[config.mk]
export PLATFORM = asap7
export DESIGN_NAME = led_event_scheduler
export DESIGN_NICKNAME = d
export VERILOG_FILES = /design/src/rtl/led_sched_pkg.sv /design/src/rtl/event_fifo.sv /design/src/rtl/led_event_scheduler.sv
export SDC_FILE = /design/constraint.sdc
export NUM_CORES = 1
export LEC_CHECK = 0
export BUFFER_PORTS_ARGS = -buffer_cell BUFx4_ASAP7_75t_R
export CORE_UTILIZATION = 55
export CORNER = WC
export CTS_CLUSTER_DIAMETER = 30
export DETAILED_ROUTE_END_ITERATION = 6
export PLACE_DENSITY = 0.86
export SYNTH_ARGS = -nofsm -noshare
export SYNTH_HDL_FRONTEND = slang
export SYNTH_HIERARCHICAL = 1
export SYNTH_MINIMUM_KEEP_SIZE = 0
export SYNTH_SLANG_ARGS = --single-unit
[constraint.sdc]
# times in ps, capacitances in fF
create_clock -name clk -period 694 [get_ports clk]
set_input_delay 104.1 -clock clk [delete_from_list [all_inputs] [get_ports clk]]
set_output_delay 104.1 -clock clk [all_outputs]
set_load 5 [all_outputs]
[src/rtl/led_sched_pkg.sv]
// Shared encodings for the LED event scheduler: sequencer states, event kinds and LED colours.
package led_sched_pkg;

    typedef enum logic [1:0] {
        IDLE  = 2'd0,
        FLASH = 2'd1,
        GAP   = 2'd2
    } sched_state_t;

    typedef enum logic {
        EV_SCORE = 1'b0,
        EV_MISS  = 1'b1
    } event_t;

    localparam logic [2:0] COLOR_MISS  = 3'b100;
    localparam logic [2:0] COLOR_SCORE = 3'b011;
    localparam logic [2:0] COLOR_OFF   = 3'b000;

    localparam logic [2:0] PLAY_STATE_DEFAULT = 3'd1;

endpackage

[src/rtl/event_fifo.sv]
// One-bit event queue accepting up to two pushes per edge (push_a before push_b) and one pop.
module event_fifo #(
    parameter int DEPTH = 4
) (
    input  logic                           clk,
    input  logic                           rst,
    input  logic                           push_a,
    input  logic                           data_a,
    input  logic                           push_b,
    input  logic                           data_b,
    input  logic                           pop,
    input  logic                           flush,
    output logic                           head,
    output logic                           full,
    output logic                           empty,
    output logic [$clog2(DEPTH+1)-1:0]     count
);

    localparam int PTR_W = $clog2(DEPTH);
    localparam int CNT_W = $clog2(DEPTH + 1);

    logic [DEPTH-1:0] mem;
    logic [PTR_W-1:0] rd_ptr;
    logic [PTR_W-1:0] wr_ptr;
    logic             do_pop;
    logic             acc_a;
    logic             acc_b;
    logic [CNT_W-1:0] space;

    assign full  = (count == CNT_W'(DEPTH));
    assign empty = (count == '0);
    assign head  = mem[rd_ptr];

    // A slot freed by this edge's pop is usable by this edge's pushes.
    always_comb begin
        do_pop = pop && !empty && !flush;
        space  = CNT_W'(DEPTH) - count + CNT_W'(do_pop);
        acc_a  = push_a && !flush && (space != '0);
        acc_b  = push_b && !flush && (space > CNT_W'(acc_a));
    end

    always_ff @(posedge clk or posedge rst) begin
        if (rst) begin
            mem    <= '0;
            rd_ptr <= '0;
            wr_ptr <= '0;
            count  <= '0;
        end else if (flush) begin
            rd_ptr <= '0;
            wr_ptr <= '0;
            count  <= '0;
        end else begin
            if (acc_a)
                mem[wr_ptr] <= data_a;
            if (acc_b)
                mem[wr_ptr + PTR_W'(acc_a)] <= data_b;
            wr_ptr <= wr_ptr + PTR_W'(acc_a) + PTR_W'(acc_b);
            if (do_pop)
                rd_ptr <= rd_ptr + PTR_W'(1);
            count <= count + CNT_W'(acc_a) + CNT_W'(acc_b) - CNT_W'(do_pop);
        end
    end

endmodule

[src/rtl/led_event_scheduler.sv]
// Turns score/miss counter changes into queued, evenly paced flashes on the two RGB feedback LEDs.
module led_event_scheduler
    import led_sched_pkg::*;
#(
    parameter int         TICK_DIV    = 500000,
    parameter int         FLASH_TICKS = 20,
    parameter int         GAP_TICKS   = 5,
    parameter int         FIFO_DEPTH  = 4,
    parameter logic [2:0] PLAY_STATE  = PLAY_STATE_DEFAULT
) (
    input  logic                              clk,
    input  logic                              rst,
    input  logic [2:0]                        state,
    input  logic [3:0]                        score,
    input  logic [3:0]                        miss,
    output logic [2:0]                        tri_color1,
    output logic [2:0]                        tri_color2,
    output logic                              busy,
    output logic [$clog2(FIFO_DEPTH+1)-1:0]   pending,
    output logic                              overflow
);

    localparam int CNT_W     = $clog2(FIFO_DEPTH + 1);
    localparam int PRESC_W   = (TICK_DIV > 1) ? $clog2(TICK_DIV) : 1;
    localparam int MAX_TICKS = (FLASH_TICKS > GAP_TICKS) ? FLASH_TICKS : GAP_TICKS;
    localparam int TICK_W    = (MAX_TICKS > 1) ? $clog2(MAX_TICKS) : 1;

    localparam logic [PRESC_W-1:0] PRESC_LAST = PRESC_W'(TICK_DIV - 1);
    localparam logic [TICK_W-1:0]  FLASH_LAST = TICK_W'(FLASH_TICKS - 1);
    localparam logic [TICK_W-1:0]  GAP_LAST   = TICK_W'(GAP_TICKS - 1);

    sched_state_t       fsm;
    logic [PRESC_W-1:0] presc;
    logic [TICK_W-1:0]  ticks;
    logic [3:0]         score_q;
    logic [3:0]         miss_q;
    logic               in_play;
    logic               miss_ev;
    logic               score_ev;
    logic               pop_fire;
    logic               dropped;
    logic               tick_end;
    logic               fifo_head;
    logic               fifo_full;
    logic               fifo_empty;

    assign in_play  = (state == PLAY_STATE);
    assign miss_ev  = in_play && (miss != miss_q);
    assign score_ev = in_play && (score != score_q);
    assign pop_fire = in_play && (fsm == IDLE) && !fifo_empty;
    assign tick_end = (presc == PRESC_LAST);
    assign busy     = (fsm != IDLE);

    // With one slot left only the MISS fits; with none (and no pop) every new event is lost.
    assign dropped = (fifo_full && !pop_fire)
                   ? (miss_ev || score_ev)
                   : (miss_ev && score_ev &&
                      (fifo_full || (pending == CNT_W'(FIFO_DEPTH - 1) && !pop_fire)));

    event_fifo #(
        .DEPTH (FIFO_DEPTH)
    ) u_fifo (
        .clk    (clk),
        .rst    (rst),
        .push_a (miss_ev),
        .data_a (EV_MISS),
        .push_b (score_ev),
        .data_b (EV_SCORE),
        .pop    (pop_fire),
        .flush  (!in_play),
        .head   (fifo_head),
        .full   (fifo_full),
        .empty  (fifo_empty),
        .count  (pending)
    );

    always_ff @(posedge clk or posedge rst) begin
        if (rst) begin
            score_q  <= '0;
            miss_q   <= '0;
            overflow <= 1'b0;
        end else begin
            score_q <= score;
            miss_q  <= miss;
            if (!in_play)
                overflow <= 1'b0;
            else if (dropped)
                overflow <= 1'b1;
        end
    end

    always_ff @(posedge clk or posedge rst) begin
        if (rst) begin
            fsm        <= IDLE;
            presc      <= '0;
            ticks      <= '0;
            tri_color1 <= COLOR_OFF;
            tri_color2 <= COLOR_OFF;
        end else if (!in_play) begin
            fsm        <= IDLE;
            presc      <= '0;
            ticks      <= '0;
            tri_color1 <= COLOR_OFF;
            tri_color2 <= COLOR_OFF;
        end else begin
            case (fsm)
                IDLE: begin
                    presc <= '0;
                    ticks <= '0;
                    if (pop_fire) begin
                        fsm <= FLASH;
                        if (fifo_head == EV_MISS) begin
                            tri_color1 <= COLOR_MISS;
                            tri_color2 <= COLOR_OFF;
                        end else begin
                            tri_color1 <= COLOR_OFF;
                            tri_color2 <= COLOR_SCORE;
                        end
                    end
                end
                FLASH: begin
                    if (tick_end && ticks == FLASH_LAST) begin
                        fsm        <= GAP;
                        presc      <= '0;
                        ticks      <= '0;
                        tri_color1 <= COLOR_OFF;
                        tri_color2 <= COLOR_OFF;
                    end else if (tick_end) begin
                        presc <= '0;
                        ticks <= ticks + TICK_W'(1);
                    end else begin
                        presc <= presc + PRESC_W'(1);
                    end
                end
                GAP: begin
                    if (tick_end && ticks == GAP_LAST) begin
                        fsm   <= IDLE;
                        presc <= '0;
                        ticks <= '0;
                    end else if (tick_end) begin
                        presc <= '0;
                        ticks <= ticks + TICK_W'(1);
                    end else begin
                        presc <= presc + PRESC_W'(1);
                    end
                end
                default: begin
                    fsm        <= IDLE;
                    tri_color1 <= COLOR_OFF;
                    tri_color2 <= COLOR_OFF;
                end
            endcase
        end
    end

endmodule
==> impl_results.md, run 1 <==
* Die W at around 11 um
* Min Tclk post-route at between 600 and 700 ps
* DR vias/cell at 6.88
* Critical-path cell list: NAND2x2 > OR2x2 > NOR2x2 > XOR2x2 > AND3x2 > NOR2x1 > XNOR2x2 > FAx1 > INVx1 > FAx1 > XNOR2x2 > XNOR2x2 > AND2x2
* Post-CTS Resized at 0
* Critical path launch point type: flip-flop
* Finish-stage setup viols at 0
* Grt ovf at 0
* RSZ-0062 raised after global routing: no
* Initial DRC Count at 111
* CP most frequent cell: XNOR2x2
* Top cell type by total area after synthesis: DFFASRHQNx1
* Hold buffer count at cts at 0
* Dpl hpwl at 582 um
* Max incr delay on CP at 140 ps
* Setup bufs post-CTS at 0
* Largest net degree at the start of global routing at 38
* Power Density at about 1600 mW/mm^2
* Crit end category: flip-flop
* Die Height at 11.1 um
* Clock skew at 9.34 ps
* Num Clock Sinks at between 40 and 50
* TritonCTS Buffers at 5
* Yosys synthesis warning count at 33
* Crit Path Category: reg2reg
* IO Count at 24
* Relative slew slack at 18.4%
* Ys flop type: DFFASRHQNx1
* Sequential element share of the synthesized area at about two fifths
* Slowest stage cell, crit path: DFFASRHQNx1
* Clock-pin slew on the worst setup and hold paths at approximately 72 ps
* Clock root cell: BUFx2
* Largest cells by area after synthesis: DFFASRHQNx1, XNOR2x2, OR3x1, OAI21x1, AND3x1
* Fmax at 1480 MHz
* Tcrit/Tclk final at between 90% and 100%
* M2 Wirelength at 286 um
* GRT Total Usage at roughly 8%
* VDD IR max at 0.000683 V
* Final slew viol count at 0
* Gp weighted congestion at 0.565
* Layout Cells excl Fill at 456
* Setup TNS at 0 ps
* Final hold violations at 0
* Core box area at ~80 sq um
* Antenna diodes at 0
* Routed Wire Length at 777 um
* Starting Density at 56.7%
* Clk buf depth at 2
* Syn Area/Cell at roughly 0.14 sq um
* Routed wl M3 at 418 um
* Htree depth at 2
* Max-Cap Viols at 0
* Fraction of registers with async set/reset at 100%
* Vias in the first global route at 2910
* Final ANT Viol Nets at 0
* Design area at 50.9 sq um
* Worst slew pin tran at 261 ps
* Cells after DPL at roughly 450
* Leakage power at 562 nW
* DR WL M4 at 54 um
* Unique masters post-synth at 40
* Gate Count Post-Synth at between 300 and 400
* Port Buffers at 20
* Wire per inst at 1.70 um
* CTS tree: built
* Core Util, Final at between 60 and 70%
* Status: completed
* Area after DPL at 50.3 sq um
* Die ar. at about 120 sq um
* Number of synthesized register bits at 48
* Worst-Skew Late Latency at 88 ps
* Rows at 33
* Synthesized area at between 40 and 50 sq um
* Residual DRC at 0
* Vias at 3137
* Area grow syn2layout at 11.1%
* Critical Path RT at about 770 ps
* Most frequent cell after synthesis: DFFASRHQNx1
* Worst path arrival time at approximately 750 ps
* Router iterations before antenna repair at 4
* Hold WC Path Type: in2reg
* Worst reg2reg setup slack at 19 ps
* Final net count at around 400
* Worst-path fanout max at 6
* Top cell type's share of synthesized area at between 30% and 40%
* Global-route wire length before repair at 1.29 mm
* Fraction of layout cells with a size suffix above 1 at 30.3%
* Commonest cells post-synth: DFFASRHQNx1, INVx1, OR3x1
## flip-flops by register name (all words and copies together), names as in the netlist, 2 cells and up
signal         cells
u_fifo/count       3
u_fifo/mem         4
miss_q             4
presc             19
score_q            4
u_fifo/wr_ptr      2
u_fifo/rd_ptr      2
fsm                2
ticks              5
## critical path, delay by kind of cell (launching register included)
| family | cells | cell delay (ps) |
|---|---|---|
| flops | 1 | 140 |
| buf+inv | 1 | 28 |
| xor+xnor | 4 | 207 |
| simple gates | 6 | 210 |
| fa+ha+maj | 2 | 72 |
## per-layer routing
metal  up-vias  share of wire [%]  track usage, %
M3         177                 54            17.1
M4          19                6.9            1.27
M7           -                  0               0
M1        1185                  -               -
M5           0                2.2            1.93
M2        1756                 37            17.7
M6           0                  0               0
## where the power goes
part	total, W	switching, W	leakage (nW)	internal (W)
Sequential	0.0000398	0.000000706	93.5	0.0000390
Combinational	0.0000114	0.00000615	459	0.00000477
Clock	0.0000303	0.0000222	9.31	0.00000812
Total	0.0000815	0.0000290	562	0.0000519
## cells by family after synthesis
kind of cell    Yosys count  share of synthesized area (%)
compound gates           63                           16.7
fa+ha+maj                 3                           1.18
flops                    48                           39.7
buf+inv                  66                           9.20
other cells               3                          0.287
simple gates            129                           26.3
xor+xnor                 19                           6.65
## worst paths after layout
path / from / to / depth (start not counted)
max in group asynchronous: rst / presc[13] / 2
max reg2reg: fsm[0] / u_fifo/count[2] / 13
max: fsm[0] / u_fifo/count[2] / 13
min: score[3] / score_q[3] / 1
min reg2reg: u_fifo/mem[2] / u_fifo/mem[2] / 1
min in group asynchronous: rst / u_fifo/rd_ptr[1] / 2
## metrics by stage
step           power [W]  setup WS [ps]  hold slack, ps
2_1_floorplan  0.0000500          -29.8            82.4
3_3_place_gp   0.0000522           21.8            85.2
3_5_place_dp   0.0000524           12.4            88.1
4_1_cts        0.0000821           22.0            13.9
5_1_grt        0.0000843           5.58            7.59
6_report       0.0000815           18.9            15.4
## cell usage in the layout, fill, tap and decap left out, drive strengths merged, types with 3 or more instances in the layout
cell type  netlist  routed
NOR2            11      11
TIEHI            2      52
AO21            11      11
AND3            23      23
XNOR2           16      16
INV             35      38
DFFASRHQN       48      48
OR2             10      10
OAI21           19      19
OR3             26      26
AND2            13      13
OA211           15      15
OR4             15      15
OA21             6       6
BUF             31      34
XOR2             3       3
OR5              5       5
NAND2           15      15
AO31             3       3
AND4             7       7
TIELO            1       4
## layout make-up
class | instances | area (sq um)
fill | 405 | 29.9
clock inverter | 3 | 0.277
tap | 66 | 1.92
tie | 56 | 2.45
sequential | 48 | 18.2
multi-input combinational | 214 | 23.4
timing repair buffer | 29 | 2.71
inverter | 35 | 1.60
clock buffer | 5 | 0.365
(Power assumes the default switching activity.)
==> run 2, diff against run 1 <==
--- a/config.mk
+++ b/config.mk
@@ -5,6 +5,7 @@
 export SDC_FILE = /design/constraint.sdc
 export NUM_CORES = 1
 export LEC_CHECK = 0
+export ABC_AREA = 1
 export BUFFER_PORTS_ARGS = -buffer_cell BUFx4_ASAP7_75t_R
 export CORE_UTILIZATION = 55
 export CORNER = WC
==> run 2 against run 1 <==
Maximum frequency is 2.0% higher. Clock power is 21% higher. Critical path depth grew 2. Sequential share of layout area down 4.8 points. Combinational power is 22% higher. Routed wire length is 4.8% higher. Critical path type unchanged.
==> impl_results.md, run 2 <==
* Top Registers: presc (19), ticks (5) (unchanged)
* M2 Wirelength at 302 um (was 286 um)
* Antenna diodes at 0 (unchanged)
* Htree depth at 2 (unchanged)
* Reg area at 18.2 sq um (unchanged)
* Critical path launch point type: flip-flop (unchanged)
* Final ANT Viol Nets at 0 (unchanged)
* Core box area at 91.3 sq um (was 80.8 sq um)
* Adder-cell share of the synthesized area at 0.788% (was 1.18%)
* Power Density at 1530 mW/mm^2 (was 1600 mW/mm^2)
* Die Height at 11.7 um (was 11.1 um)
* Top cell type's share of synthesized area at 35.1% (was 39.7%)
* Hold path startpoint: miss[3] (was score[3])
* Relative slew slack at 19.2% (was 18.4%)
* Fraction of layout cells with a size suffix above 1 at 25.3% (was 30.3%)
* Worst slew pin tran at 259 ps (was 261 ps)
* Hold WC Path Type: in2reg (unchanged)
* Synthesized area at 51.8 sq um (was 45.8 sq um)
* Status: completed (unchanged)
* Setup TNS at 0 ps (unchanged)
* Finish-stage setup viols at 0 (unchanged)
* End of the worst register-to-register path: u_fifo/count[2] (unchanged)
* Die ar. at 137 sq um (was 124 sq um)
* Worst-Skew Late Latency at 87 ps (was 88 ps)
* Vias at 3313 (was 3137)
* Fillers at 435 (was 405)
* Number of synthesized register bits at 48 (unchanged)
* Final net count at 484 (was 404)
* Reg with most FFs: presc (unchanged)
* DP Worst Slack at 2.31 ps (was 12.4 ps)
* Most frequent cell after synthesis: NAND2x1 (was DFFASRHQNx1)
* Max reg flops at 19 (unchanged)
* Largest family of logic cells by synthesized area: simple AND/OR/NAND/NOR gates (unchanged)
* Most frequent cells in the layout: NAND2x1, TIEHIx1, INVx1, DFFASRHQNx1, NOR2x1 (was TIEHIx1, DFFASRHQNx1, INVx1)
* Num Clock Sinks at 48 (unchanged)
* Final worst slack at 32.1 ps (was 18.9 ps)
* RSZ-0062 raised after global routing: no (unchanged)
* Hold Path Stages at 1 (unchanged)
* Xor-xnor portion of the synthesized cell area at 6.50% (was 6.65%)
* Area grow syn2layout at 13.6% (was 11.1%)
* Rows at 35 (was 33)
* Fmax at 1510 MHz (was 1480 MHz)
* Most common cell after layout, fill and taps aside: NAND2x1 (was TIEHIx1)
* Gp weighted congestion at 0.533 (was 0.565)
* Routed wl M3 at 423 um (was 418 um)
* GRT Total Usage at 7.85% (was 7.87%)
* Sequential element share of the synthesized area at 35.1% (was 39.7%)
* Critical Path RT at 755 ps (was 765 ps)
* Starting Density at 56.7% (about the same)
* Largest net degree at the start of global routing at 38 (unchanged)
* Final slew viol count at 0 (unchanged)
* Worst R2R Start: fsm[0] (unchanged)
* Clk buf depth at 2 (unchanged)
* Min Tclk post-route at 662 ps (was 675 ps)
* Syn Area/Cell at 0.133 sq um (was 0.138 sq um)
* Cells on worst reg2reg path at 15 (was 13)
* Vias in the first global route at 3217 (was 2910)
* Final hold violations at 0 (unchanged)
* Wire per inst at 1.51 um (was 1.70 um)
* Top cell type by total area after synthesis: DFFASRHQNx1 (unchanged)
* Worst path arrival time at 723 ps (was 746 ps)
* Die W at 11.7 um (was 11.1 um)
* Core Util, Final at 64.4% (was 63.0%)
* Multi-input gate area at 29.3 sq um (was 23.4 sq um)
* Leakage power at 624 nW (was 562 nW)
* Dpl hpwl at 657 um (was 582 um)
* Grt ovf at 0 (unchanged)
* Unique masters post-synth at 38 (was 40)
* Crit end category: flip-flop (unchanged)
* Router iterations before antenna repair at 4 (unchanged)
* Crit Path Category: reg2reg (unchanged)
* Routed Wire Length at 814 um (was 777 um)
* IO Count at 24 (unchanged)
* Clock root cell: BUFx2 (unchanged)
* CTS tree: built (unchanged)
* Clock skew at 10.9 ps (was 9.34 ps)
* DR WL M4 at 75 um (was 54 um)
* Clock-pin slew on the worst setup and hold paths at 71 ps (was 72 ps)
* Worst reg2reg setup slack at 32 ps (was 19 ps)
* Largest cells by area after synthesis: DFFASRHQNx1, NAND2x1, NOR2x1, OAI21x1, XOR2x2 (was DFFASRHQNx1, XNOR2x2, OR3x1, OAI21x1, AND3x1)
* Ys flop type: DFFASRHQNx1 (unchanged)
* Initial DRC Count at 39 (was 111)
* TritonCTS Buffers at 5 (unchanged)
* Global-route wire length before repair at 1.43 mm (was 1.29 mm)
* Gate Count Post-Synth at 388 (was 331)
* Max-Cap Viols at 0 (unchanged)
* Worst-path fanout max at 4 (was 6)
* Post-CTS Resized at 0 (unchanged)
* Endpoint, Worst Hold: miss_q[3] (was score_q[3])
* DR vias/cell at 6.14 (was 6.88)
* Fraction of registers with async set/reset at 100% (unchanged)
* Port Buffers at 20 (unchanged)
* Residual DRC at 0 (unchanged)
* Tcrit/Tclk final at 95.4% (was 97.3%)
* Simple-gate share of the synthesized area at 35.9% (was 26.3%)
* Hold slack at 16.3 ps (was 15.4 ps)
* Yosys synthesis warning count at 33 (unchanged)
* Commonest cells post-synth: NAND2x1, INVx1, DFFASRHQNx1 (was DFFASRHQNx1, INVx1, OR3x1)
* VDD IR max at 0.000691 V (was 0.000683 V)
* Compound-cell area share of the yosys netlist at 13.1% (was 16.7%)
## run 2: cell families after synthesis
logic type	count (synthesis)
adder cells (fa/ha/maj)	2
buffers and inverters	73
flip-flops	48
XOR/XNOR	21
other	3
AND/OR/NAND/NOR	180
AO/OA/AOI/OAI	61
## run 2: worst max path at each step
stage / start / to / slack (ps) / depth (start not counted)
finish: fsm[0] / u_fifo/count[2] / 32 / 15
CTS: fsm[0] / u_fifo/count[2] / 16 / 15
global placement: u_fifo/count[2] / u_fifo/count[2] / 19 / 16
global route: fsm[0] / u_fifo/count[2] / 3 / 15
floorplan: u_fifo/count[1] / u_fifo/count[2] / 3 / 17
detailed placement: u_fifo/count[2] / u_fifo/count[2] / 2 / 16
## run 2: critical path, stage by stage, from the launching register on
cell and delay, ps:
DFFASRHQNx1 130, NAND2x2 46, NOR2x2 33, NAND2x1 32, INVx2 27, INVx1 20, NOR2x1 28, NAND3x1 49
AOI21x1 30, XOR2x2 49, FAx1 33, INVx1 28, FAx1 35, INVx1 30, NAND3x1 27, AND3x1 39
## run 2: power breakdown
group	internal [W]	switching [W]	total [W]
Clock	0.0000153	0.0000215	0.0000368
Combinational	0.00000527	0.00000813	0.0000139
Sequential	0.0000386	0.000000625	0.0000393
## run 2: what timing repair did
| action | CTS | global route |
|---|---|---|
| pin swaps | 0 | 0 |
| setup buffers | 1 | 5 |
| endpoints found under the setup margin | 1 | 1 |
| hold buffers | 0 | 0 |
## run 2: layout make-up
class                      count  share of cell area [%]
inverter                      60                    5.01
timing repair buffer          33                    5.11
tie                           57                    4.24
multi-input combinational    264                    49.8
clock inverter                 1                   0.198
sequential                    48                    30.9
tap                           70                    3.47
clock buffer                   7                    1.26
## run 2: through the flow
stage / area (sq um) / std cells / power, W
6_report: 58.8 / 540 / 0.0000900
5_1_grt: 58.8 / 540 / 0.0000929
4_1_cts: 58.5 / 535 / 0.0000900
3_5_place_dp: 57.5 / 526 / 0.0000542
3_3_place_gp: 57.5 / 526 / 0.0000540
2_1_floorplan: 54.3 / 442 / 0.0000518
## run 2: per-layer routing
layer  track usage (%)  part of all wire (%)
M2                17.4                    37
M7                   0                     0
M3                16.9                    52
M6                   0                     0
M4                2.26                   9.2
M5                1.58                   1.5
==> run 3, diff against run 2 <==
--- a/config.mk
+++ b/config.mk
@@ -7,6 +7,7 @@
 export LEC_CHECK = 0
 export ABC_AREA = 1
 export BUFFER_PORTS_ARGS = -buffer_cell BUFx4_ASAP7_75t_R
+export CORE_ASPECT_RATIO = 0.8
 export CORE_UTILIZATION = 55
 export CORNER = WC
 export CTS_CLUSTER_DIAMETER = 30
==> run 3 against run 2 <==
Sequential power hardly changed. Combinational power barely moved. Cell count decreased by 2.2%. Total power shrank 1.9%. Hold slack better by 15 ps. Setup slack got worse by 3.0 ps. Via count shrank 1.4%. Global-route usage is 0.48 points lower. Critical path type unchanged.
==> impl_results.md, run 3 (synthesis gave the netlist of run 2 again) <==
* Worst reg2reg setup slack at 29 ps (was 32 ps)
* Residual DRC at 0 (unchanged)
* Port Buffers at 20 (unchanged)
* IO Count at 24 (unchanged)
* Leakage power at 619 nW (was 624 nW)
* Min Tclk post-route at 665 ps (was 662 ps)
* Die ar. at 137 sq um (about the same)
* Htree depth at 2 (unchanged)
* Status: completed (unchanged)
* Die W at 12.8 um (was 11.7 um)
* Relative slew slack at 20.9% (was 19.2%)
* TritonCTS Buffers at 5 (unchanged)
* Clock-pin slew on the worst setup and hold paths at 38 ps (was 71 ps)
* Die Height at 10.7 um (was 11.7 um)
* GRT Total Usage at 7.38% (was 7.85%)
* Crit Path Category: reg2reg (unchanged)
* Worst-path fanout max at 5 (was 4)
* Fraction of layout cells with a size suffix above 1 at 24.7% (was 25.3%)
* P_sw at 0.0000277 W (was 0.0000302 W)
* Area grow syn2layout at 12.6% (was 13.6%)
* Power Density at 1510 mW/mm^2 (was 1530 mW/mm^2)
* Gp weighted congestion at 0.564 (was 0.533)
* Max reg flops at 19 (unchanged)
* Largest net degree at the start of global routing at 38 (unchanged)
* Most frequent cells in the layout: NAND2x1, TIEHIx1, INVx1, DFFASRHQNx1, NOR2x1 (unchanged)
* Sw frac at 31.3% (was 33.6%)
* Final net count at 480 (was 484)
* CP most frequent cell: INVx1 (unchanged)
* Cells on worst reg2reg path at 16 (was 15)
* Hold path startpoint: miss[1] (was miss[3])
* Clock power share at 39.7% (was 40.9%)
* Num Clock Sinks at 48 (unchanged)
* Tcrit/Tclk final at 95.8% (was 95.4%)
* Global-route wire length before repair at 1.35 mm (was 1.43 mm)
* Endpoint, Worst Hold: miss_q[1] (was miss_q[3])
* Area after DPL at 57.4 sq um (was 57.5 sq um)
* Clock skew at 6.13 ps (was 10.9 ps)
* Core box area at 90.4 sq um (was 91.3 sq um)
* Worst path arrival time at 724 ps (was 723 ps)
* Fmax at 1500 MHz (was 1510 MHz)
* Max-Cap Viols at 0 (unchanged)
* Final ANT Viol Nets at 0 (unchanged)
* VDD IR max at 0.000892 V (was 0.000691 V)
* Slowest stage cell, crit path: DFFASRHQNx1 (unchanged)
* Finish-stage setup viols at 0 (unchanged)
* Max incr delay on CP at 106 ps (was 130 ps)
* Critical path launch point type: flip-flop (unchanged)
* Hold WC Path Type: in2reg (unchanged)
* Wire per inst at 1.48 um (was 1.51 um)
* Most common cell after layout, fill and taps aside: NAND2x1 (unchanged)
* Design area at 58.3 sq um (was 58.8 sq um)
* Hold Path Stages at 1 (unchanged)
* Final slew viol count at 0 (unchanged)
* Setup TNS at 0 ps (unchanged)
* Combinational Power Share at 15.7% (was 15.5%)
* End of the worst register-to-register path: u_fifo/count[2] (unchanged)
* Final hold violations at 0 (unchanged)
* Starting Density at 57.3% (was 56.7%)
* RSZ-0062 raised after global routing: no (unchanged)
* Initial DRC Count at 59 (was 39)
* Vias at 3266 (was 3313)
* Crit end category: flip-flop (unchanged)
* Post-CTS Resized at 0 (unchanged)
* Design Power at 0.0000882 W (was 0.0000900 W)
* Worst R2R Start: u_fifo/count[2] (was fsm[0])
* Critical Path RT at 753 ps (was 755 ps)
* Dpl hpwl at 654 um (was 657 um)
* DR vias/cell at 6.19 (was 6.14)
* Worst slew pin tran at 253 ps (was 259 ps)
* Vias in the first global route at 3055 (was 3217)
* Grt ovf at 0 (unchanged)
* Rows at 31 (was 35)
* Worst-Skew Late Latency at 82 ps (was 87 ps)
* Router iterations before antenna repair at 3 (was 4)
* Antenna diodes at 0 (unchanged)
* Clock root cell: BUFx4 (was BUFx2)
* Critical-path cell list: NAND3x1 > INVx1 > INVx1 > NAND2x1 > INVx2 > INVx1 > NOR2x1 > OAI21x1 > INVx1 > XOR2x2 > FAx1 > INVx1 > FAx1 > INVx1 > NAND3x1 > AND3x1 (was NAND2x2 > NOR2x2 > NAND2x1 > INVx2 > INVx1 > NOR2x1 > NAND3x1 > AOI21x1 > XOR2x2 > FAx1 > INVx1 > FAx1 > INVx1 > NAND3x1 > AND3x1)
* Top Registers: presc (19), ticks (5) (unchanged)
* Cell Int Power at 0.0000600 W (was 0.0000591 W)
* Part of the power in registers at 44.6% (was 43.7%)
* CTS tree: built (unchanged)
* Clk buf depth at 2 (unchanged)
* Reg with most FFs: presc (unchanged)
* Routed Wire Length at 783 um (was 814 um)
-- run 3: cell types whose count changed in the layout (fill, tap and decap cells not counted), sizes merged --
cell / previous run / this run
INV: 61 / 60
BUF: 40 / 37
-- run 3: routing by layer --
metal / track usage, % / vias up / routed length (um)
M1: - / 1294 / -
M2: 18.9 / 1819 / 332
M6: 0 / 0 / 0
M7: 0 / - / 0
M5: 0.863 / 0 / 5
M3: 14.1 / 147 / 373
M4: 2.15 / 6 / 72
-- run 3: area by class of cell --
type                            instances  area, sq um
Inverter                               60         2.95
Clock buffer                            8        0.831
Tap cell                               62         1.81
Tie cell                               57         2.49
Timing Repair Buffer                   29         2.74
Multi-Input combinational cell        264         29.3
Fill cell                             452         32.1
Sequential cell                        48         18.2
-- run 3: what timing repair did --
action                                  in CTS  in global routing
endpoints found under the setup margin       0                  1
setup buffers                                0                  1
hold buffers                                 0                  0
-- run 3: how the worst max path moves through the flow --
stage                               start  cells past startpoint  slack (ps)              end
after floorplan           u_fifo/count[1]                     17           3  u_fifo/count[2]
after global placement           state[2]                     17          33  u_fifo/count[2]
after detailed placement         state[2]                     17          16  u_fifo/count[2]
after CTS                          fsm[0]                     15          17  u_fifo/count[2]
after global routing      u_fifo/count[2]                     16           1  u_fifo/count[2]
final                     u_fifo/count[2]                     16          29  u_fifo/count[2]
-- run 3: critical path, delay by kind of cell, from the launching register on --
kind	cells	cell delay [ps]
AOI/OAI and AO/OA	1	43
xor gates and xnor gates	1	48
adders and majority gates	2	64
buffers and inverters	7	202
DFF	1	106
and+or+nand+nor	5	177
-- run 3: power groups by stage --
stage                     combinational [W]  clock [W]  sequential, W
after CTS                         0.0000137  0.0000358      0.0000394
after floorplan                   0.0000112          0      0.0000405
final                             0.0000138  0.0000351      0.0000394
after global placement            0.0000134          0      0.0000406
after global routing              0.0000146  0.0000375      0.0000394
after detailed placement          0.0000137          0      0.0000406
-- run 3: metrics by stage --
step,std cells,utilization [%],setup WS (ps),hold slack [ps]
6_report,528,64.5,29.1,31.6
5_1_grt,528,64.5,1.24,26.6
4_1_cts,527,64.4,17.3,30.5
3_5_place_dp,519,63.5,16.5,85.9
3_3_place_gp,519,63.5,32.6,84.9
2_1_floorplan,442,-,2.59,81.6
